### src/rtl/bkm_control_step_scoreboard.sv
// bkm_control_step_scoreboard
// Collects per-run statistics from the bkm_control_step checker flags and
// presents a held summary to the testbench top.
//
// Ports:
//   clk, arst (async, active-low), srst (sync clear, active-high)
//   start / stop       : pulses that open and close a run
//   sample_valid       : checker flags and deltas are valid this cycle
//   war_u/v, err_u/v   : checker flags per channel
//   delta_u/v          : signed (two's complement) tb-minus-res delta, W/4 bits
//   running            : high while a run is in progress
//   n_*                : saturating statistics counters, CW bits
//   max_delta_u/v      : peak |delta| seen this run, unsigned
//   first_err_*        : index and channel mask of the first errored sample
//   aborted            : run ended because of too many consecutive errors
//   summary_valid/ack  : summary handshake with the consumer
module bkm_control_step_scoreboard #(
  parameter int W          = 64,
  parameter int CW         = 32,
  parameter int MAX_CONSEC = 8
) (
  input  logic                clk,
  input  logic                arst,
  input  logic                srst,
  input  logic                start,
  input  logic                stop,
  input  logic                sample_valid,
  input  logic                war_u,
  input  logic                war_v,
  input  logic                err_u,
  input  logic                err_v,
  input  logic [W/4-1:0]      delta_u,
  input  logic [W/4-1:0]      delta_v,
  output logic                running,
  output logic [CW-1:0]       n_samples,
  output logic [CW-1:0]       n_pass,
  output logic [CW-1:0]       n_war_u,
  output logic [CW-1:0]       n_war_v,
  output logic [CW-1:0]       n_err_u,
  output logic [CW-1:0]       n_err_v,
  output logic [W/4-1:0]      max_delta_u,
  output logic [W/4-1:0]      max_delta_v,
  output logic                first_err_valid,
  output logic [CW-1:0]       first_err_idx,
  output logic [1:0]          first_err_ch,
  output logic                aborted,
  output logic                summary_valid,
  input  logic                summary_ack
);

  localparam int DW = W / 4;
  localparam logic [CW-1:0] CNT_MAX    = '1;
  localparam logic [CW-1:0] CONSEC_LIM = CW'(MAX_CONSEC);

  typedef enum logic [1:0] {
    IDLE   = 2'd0,
    RUN    = 2'd1,
    REPORT = 2'd2
  } state_t;

  state_t        state;
  logic [CW-1:0] consec;

  logic          counted;
  logic          any_err;
  logic          all_clear;
  logic          abort_hit;
  logic [DW-1:0] abs_u;
  logic [DW-1:0] abs_v;

  // Saturating increment shared by every statistics counter.
  function automatic logic [CW-1:0] sat_inc(input logic [CW-1:0] v);
    return (v == CNT_MAX) ? v : v + CW'(1);
  endfunction

  // Negating the most negative value wraps back to 2^(DW-1), which read as
  // unsigned is exactly its magnitude, so no extra bit is needed.
  assign abs_u     = delta_u[DW-1] ? (~delta_u + DW'(1)) : delta_u;
  assign abs_v     = delta_v[DW-1] ? (~delta_v + DW'(1)) : delta_v;

  assign counted   = (state == RUN) && sample_valid;
  assign any_err   = err_u | err_v;
  assign all_clear = ~(war_u | war_v | err_u | err_v);
  assign abort_hit = (consec == CONSEC_LIM);

  // Single state machine holding all statistics; srst mirrors arst but only
  // acts at a clock edge.
  always_ff @(posedge clk or negedge arst) begin
    if (!arst) begin
      state           <= IDLE;
      consec          <= '0;
      running         <= 1'b0;
      n_samples       <= '0;
      n_pass          <= '0;
      n_war_u         <= '0;
      n_war_v         <= '0;
      n_err_u         <= '0;
      n_err_v         <= '0;
      max_delta_u     <= '0;
      max_delta_v     <= '0;
      first_err_valid <= 1'b0;
      first_err_idx   <= '0;
      first_err_ch    <= '0;
      aborted         <= 1'b0;
      summary_valid   <= 1'b0;
    end else if (srst) begin
      state           <= IDLE;
      consec          <= '0;
      running         <= 1'b0;
      n_samples       <= '0;
      n_pass          <= '0;
      n_war_u         <= '0;
      n_war_v         <= '0;
      n_err_u         <= '0;
      n_err_v         <= '0;
      max_delta_u     <= '0;
      max_delta_v     <= '0;
      first_err_valid <= 1'b0;
      first_err_idx   <= '0;
      first_err_ch    <= '0;
      aborted         <= 1'b0;
      summary_valid   <= 1'b0;
    end else begin
      case (state)
        IDLE: begin
          // stop arriving with start is simply ignored here
          if (start) begin
            state           <= RUN;
            running         <= 1'b1;
            consec          <= '0;
            n_samples       <= '0;
            n_pass          <= '0;
            n_war_u         <= '0;
            n_war_v         <= '0;
            n_err_u         <= '0;
            n_err_v         <= '0;
            max_delta_u     <= '0;
            max_delta_v     <= '0;
            first_err_valid <= 1'b0;
            first_err_idx   <= '0;
            first_err_ch    <= '0;
            aborted         <= 1'b0;
          end
        end

        RUN: begin
          // The sample in the closing cycle (stop or abort) is still counted.
          if (counted) begin
            n_samples <= sat_inc(n_samples);
            if (all_clear)       n_pass  <= sat_inc(n_pass);
            if (war_u && !err_u) n_war_u <= sat_inc(n_war_u);
            if (war_v && !err_v) n_war_v <= sat_inc(n_war_v);
            if (err_u)           n_err_u <= sat_inc(n_err_u);
            if (err_v)           n_err_v <= sat_inc(n_err_v);
            if (abs_u > max_delta_u) max_delta_u <= abs_u;
            if (abs_v > max_delta_v) max_delta_v <= abs_v;
            if (any_err) begin
              consec <= abort_hit ? consec : consec + CW'(1);
              if (!first_err_valid) begin
                first_err_valid <= 1'b1;
                first_err_idx   <= n_samples;
                first_err_ch    <= {err_v, err_u};
              end
            end else begin
              consec <= '0;
            end
          end
          // Abort looks at the registered streak, so it lands one cycle
          // after the limiting error sample.
          if (stop || abort_hit) begin
            state         <= REPORT;
            running       <= 1'b0;
            summary_valid <= 1'b1;
            if (abort_hit) aborted <= 1'b1;
          end
        end

        REPORT: begin
          if (summary_ack) begin
            state         <= IDLE;
            summary_valid <= 1'b0;
          end
        end

        default: begin
          state         <= IDLE;
          running       <= 1'b0;
          summary_valid <= 1'b0;
        end
      endcase
    end
  end

endmodule

### config.mk
export PLATFORM = ihp-sg13g2
export DESIGN_NAME = bkm_control_step_scoreboard
export DESIGN_NICKNAME = d
export VERILOG_FILES = /design/src/rtl/bkm_control_step_scoreboard.sv
export SDC_FILE = /design/constraint.sdc
export NUM_CORES = 1
export LEC_CHECK = 0
export ABC_AREA = 1
export BUFFER_PORTS_ARGS = -buffer_cell sg13g2_buf_2
export CORE_UTILIZATION = 40
export CTS_BUF_LIST = sg13g2_buf_4 sg13g2_buf_8
export CTS_CLUSTER_SIZE = 7
export DETAILED_ROUTE_END_ITERATION = 12
export GPL_TIMING_DRIVEN = 0
export HOLD_SLACK_MARGIN = 0.12
export SETUP_SLACK_MARGIN = 0.2
export SKIP_LAST_GASP = 1
export SLEW_MARGIN = 20
export SYNTH_ARGS = -nofsm -noshare
export SYNTH_HDL_FRONTEND = slang
export SYNTH_SLANG_ARGS = --single-unit
### constraint.sdc
create_clock -name clk -period 2.75 [get_ports clk]
set_clock_uncertainty 0.05 [all_clocks]
set_input_delay 0.55 -clock clk [delete_from_list [all_inputs] [get_ports clk]]
set_output_delay 0.55 -clock clk [all_outputs]
set_load 0.05 [all_outputs]
# Yosys cells after proc, flatten, opt, wreduce, memory -nomap -nowiden
# Index checks and enable logic that the tools add are counted.
# classes
addsub	9
n_lt_le_gt_ge	2
n_eq_ne	32
mux	79
n_bitwise	6
reduce_logical	23
# op_table
cell	count
32-bit 2-to-1 mux	32
32-bit case mux with 2 select lines	8
32-bit by 1-bit adder with 32-bit output, second input constant	7
32-bit == test, second input constant	6
16-bit 2-to-1 mux	9
16-bit case mux with 2 select lines	2
3-bit inequality test, second input constant	15
16-bit by 1-bit adder with 16-bit output, second input constant	2
32-bit by 4-bit == test with 1-bit output, second input constant	1
16-bit greater-than comparator	2
16-bit inverter	2
5-bit AND reduction	6
4-bit AND reduction	6
2-bit 2-to-1 mux	9
3-bit by 2-bit inequality test with 1-bit output, second input constant	5
1-bit 2-to-1 mux	13
3-bit AND reduction	3
1-bit case mux with 3 select lines	2
2-bit case mux with 3 select lines	1
2-bit inequality test, second input constant	2
4-bit inequality test, second input constant	1
1-bit bitwise OR	4
1-bit case mux with 2 select lines	2
2-bit case mux with 2 select lines	1
7 further kinds	10
# totals
ff_bits	296
in_bits	43
out_inout_bits	262
elab_cells	167

# Depth between registers and ports, before layout
# logic_depth
word_depth	8
depth_mapped	33
mapped_depth_nobuf	27

# Worst setup path before layout
# Ideal clock, no wire load.
# synth_path
path_type	register to register
startpoint	register n_pass[0]
endpoint	register n_pass[10]
setup_time_ns	0.119
arrival_time_ns	2.966
required_time_ns	2.581
path_slack_ns	-0.385
path_stages_with_launch	34
n_path_buf	6
period_less_slack_ns	3.135
cell_sequence	dfrbpq_1 buf_16 nand3_1 nor2b_2 nand2_2 nor2b_2 nand2_2 nor2b_2 nand2_2 nor2b_2 nand2_2 nor2b_2 nand2_2 nor2b_2 nand2_2 nor2b_2 nand3_1 nor2b_2 nand2_2 nor2b_2 nand3_1 buf_4 nor2b_2 nand3_1 buf_4 nor3_2 nand3_1 nand2_2 buf_8 nor2_2 buf_8 buf_16 nand2_2 nand2_2
# synth_between
elab_chain_cells	6
word_cells_on_any_way	9
classes_between	1 x add/sub; 2 x eq/ne; 5 x mux; 1 x reduce/logical
# synth_rtl
element	line	text
start: declaration	36	output logic [CW-1:0] n_pass,
start signal: assignment	150	if (all_clear) n_pass <= sat_inc(n_pass);
32-bit by 1-bit adder with 32-bit output	73	return (v == CNT_MAX) ? v : v + CW'(1);
32-bit 2-to-1 mux	73	
32-bit 2-to-1 mux	150	
32-bit 2-to-1 mux	148	if (counted) begin
32-bit case mux with 2 select lines	124	case (state)
32-bit 2-to-1 mux	106	end else if (srst) begin
# Several ways; a longest one is shown, not always the timed one. The select of a mux whose other input is x is not followed.
# A chain may end at the register's enable or synchronous reset.

# Final worst setup path
# layout_path
startpoint	register n_pass[1]
endpoint	register n_pass[8]
# Same word-level chain as after synthesis.

==> reports/qor.yml <==
synth:
  syn_inst: 2207
  synthTopCellsByCount: "341 x nand2_1, 296 x dfrbpq_1, 262 x nand3_1"
  yosys.area.top_type: "dfrbpq_1"
  synth.top_cell.area_share_pct: 45.13
  yosys_most_used_dff: "dfrbpq_1"
  ys_types: 34
  seq_area_frac_synth_pct: 45.13
  synth_area_um2: 32130
  ys_ff_latch: 296
  yosysMostFrequentCell: "nand2_1"
  syn_nets: 2250
  synth_warnings: 1
  synth_area_per_cell_um2: 14.56
  ys_top_cells_by_area: "dfrbpq_1 45%, nand2_1 7.7%, nand3_1 7.4%"
status:
  violations: "setup timing"
  outcome: "finished, violations left"
critical_path:
  r2r_cells: 45
  critPathCaptureType: "flip-flop"
  path_max_fanout: 4
  max_stage_delay_ns: 0.20
  worstSetupEndpoint: "n_pass[8]$_DFFE_PN0P_"
  cp-start-kind: "flip-flop"
  worst_ep_arrival_time_ns: 3.88
  cp_common_cell: "buf_1"
  r2r-start: "n_pass[1]$_DFFE_PN0P_"
  r2r_slack_ns: -0.99
  path_class: "reg2reg"
  cp.required_ns: 2.89
  timing.rr.end: "n_pass[8]$_DFFE_PN0P_"
  path_depth: 45
  crit_slowest_cell: "dfrbpq_2"
  crit_family: "buffers and inverters"
  path_buf_inv: 36
  crit_start: "n_pass[1]$_DFFE_PN0P_"
timing:
  whs_ns: 0.2390
  min_period_ns: 3.736
  maxSlewViolCount: 0
  max_freq_ghz: 0.2677
  drv_fanout: 0
  period_share_pct: 135.8
  tns_ns: -35.08
  finalHoldViolations: 0
  setup_viol: 161
  finalWorstSetupSlack_ns: -0.9856
  rsz0062_at_grt: "true"
  worst_pin_slew_ns: 0.6986
  slew_headroom_pct: 72.14
drt:
  drt_pass1_iterations: 5
  finalWirelength_um: 90640
  antenna_left: 0
  vias: 19000
  drtIter0Drc: 1307
  via_per_inst: 6.010
  drc: 0
  avgRoutedWirePerCell_um: 28.68
floorplan:
  num_rows: 74
  die_h_um: 318.4
  start_util_pct: 40.63
  ios: 305
  dieArea_um2: 101400
  dieWidth_um: 318.4
  core_um2: 79080
  taps: 0
job:
  cap_violations: 0
grt:
  antenna_found_initial: 0
  grt_max_degree: 9
  grtUsageTotal_pct: 10.59
  grt_first_pass_wirelength_um: 126900
  grt_remaining_overflow: 0
  grt_pass1_vias: 17530
final_layout:
  fin_nets: 3174
  final_area_um2: 43750
  final_layout_size_suffix_gt1_share_pct: 26.57
  layout.cells.non_filler: 3161
  antenna_cells: 0
  area_growth_pct: 36.17
clock_tree:
  cts_root_buf: "buf_8"
  clock_path_buffers: 3
  cts_buffers: 52
  cts_tree: "done"
  cts-htree-levels: 3
  cts.sinks: 296
  clk_pin_slew_ns: 0.04
  clk_latency_ns: 0.31
placed_design:
  placed_cell_area_um2: 36360
  io_buffers: 302
  routabilityCongestion: 0.5647
  pre_cts_ws_ns: -0.7704
  dp_hpwl_um: 62630
  dp_cells: 2662
pwr:
  power_density_nw_per_um2: 260.0
  leakagePower_nw: 2536
  ir_drop_uv: 12510
min_path:
  hold_class: "reg2reg"
[per-stage QoR]
| step | total power [W] | utilization [%] |
|---|---|---|
| 2_1_floorplan | 0.007218 | - |
| 3_3_place_gp | 0.007853 | 44.58 |
| 3_5_place_dp | 0.008014 | 45.98 |
| 4_1_cts | 0.01082 | 50.19 |
| 5_1_grt | 0.01176 | 55.32 |
| 6_report | 0.01138 | 55.32 |
[worst register-to-register path: cells and delay by family (launching register included)]
| kind | cells | stage delay, ns |
|---|---|---|
| and+or+nand+nor | 8 | 0.63 |
| buffers and inverters | 36 | 2.58 |
| xor gates and xnor gates | 1 | 0.15 |
| DFF | 1 | 0.20 |
[cell usage in the layout, fill, tap and decap left out, drive strengths merged]
cell type | netlist | layout
nand4 | 153 | 153
xnor2 | 75 | 75
nand2 | 423 | 423
inv | 252 | 278
nor4 | 13 | 13
nor3 | 58 | 58
a21oi | 59 | 59
nor2 | 121 | 121
or2 | 2 | 2
nand3 | 262 | 262
a22oi | 10 | 10
and2 | 10 | 10
o21ai | 117 | 117
mux2 | 1 | 1
nand2b | 17 | 17
nand3b | 2 | 2
xor2 | 55 | 55
a221oi | 10 | 10
dfrbpq | 296 | 296
a21o | 1 | 1
nor2b | 46 | 46
and3 | 5 | 5
buf | 219 | 1147
[state kept, by name (all words and copies together) (netlist names)]
name,cells
summary_valid,1
consec,32
max_delta_v,16
first_err_ch,2
max_delta_u,16
n_pass,32
first_err_idx,32
first_err_valid,1
n_samples,32
n_err_v,32
aborted,1
running,1
state,2
n_war_v,32
n_war_u,32
n_err_u,32
[final cells by class]
cell class                      count  area, µm²
Multi-Input combinational cell   1440      14170
Clock inverter                     26      143.3
Fill cell                        4343      35330
Inverter                          252       1437
Timing Repair Buffer              870       8930
Clock buffer                       58       1368
Buffer                            219       3155
Sequential cell                   296      14550
[per-layer routing]
| layer | routed length [µm] | part of all wire [%] | global-route usage [%] |
|---|---|---|---|
| Metal5 | 63 | 0.070 | 0 |
| Metal4 | 5826 | 6.4 | 0.6553 |
| Metal3 | 37780 | 42 | 16.28 |
| Metal2 | 46970 | 52 | 26.49 |
[worst min-delay path by stage]
stage | start | endpoint | slack [ns] | cells past startpoint
2_1_floorplan | consec[2]$_DFFE_PN0P_ | consec[2]$_DFFE_PN0P_ | 0.23 | 2
3_3_place_gp | first_err_idx[10]$_DFFE_PN0P_ | first_err_idx[10]$_DFFE_PN0P_ | 0.23 | 2
3_5_place_dp | first_err_idx[5]$_DFFE_PN0P_ | first_err_idx[5]$_DFFE_PN0P_ | 0.23 | 2
4_1_cts | first_err_idx[5]$_DFFE_PN0P_ | first_err_idx[5]$_DFFE_PN0P_ | 0.24 | 2
5_1_grt | first_err_idx[24]$_DFFE_PN0P_ | first_err_idx[24]$_DFFE_PN0P_ | 0.26 | 2
6_report | first_err_idx[8]$_DFFE_PN0P_ | first_err_idx[8]$_DFFE_PN0P_ | 0.24 | 2
[kinds of logic after synthesis]
group / Yosys count / synth area share [%]
DFF: 296 / 45.13
and+or+nand+nor: 1112 / 31.07
AOI/OAI and AO/OA: 197 / 5.799
xor gates and xnor gates: 130 / 5.873
buffers and inverters: 471 / 12.07
muxes: 1 / 0.05647
[where the power goes]
group          internal (W)  total [W]  switching, W
logic               0.00105    0.00251       0.00145
registers           0.00598    0.00604     0.0000598
clock network       0.00158    0.00283       0.00125
total               0.00861     0.0114       0.00276
[repair_timing]
action | in CTS | in global routing
setup endpoints to repair | 218 | 242
hold buffers | 0 | 0
pin swaps | 46 | 151
resized for setup | 39 | 363
setup buffers | 231 | 184
Note: power is estimated with default switching activity, not from simulation.
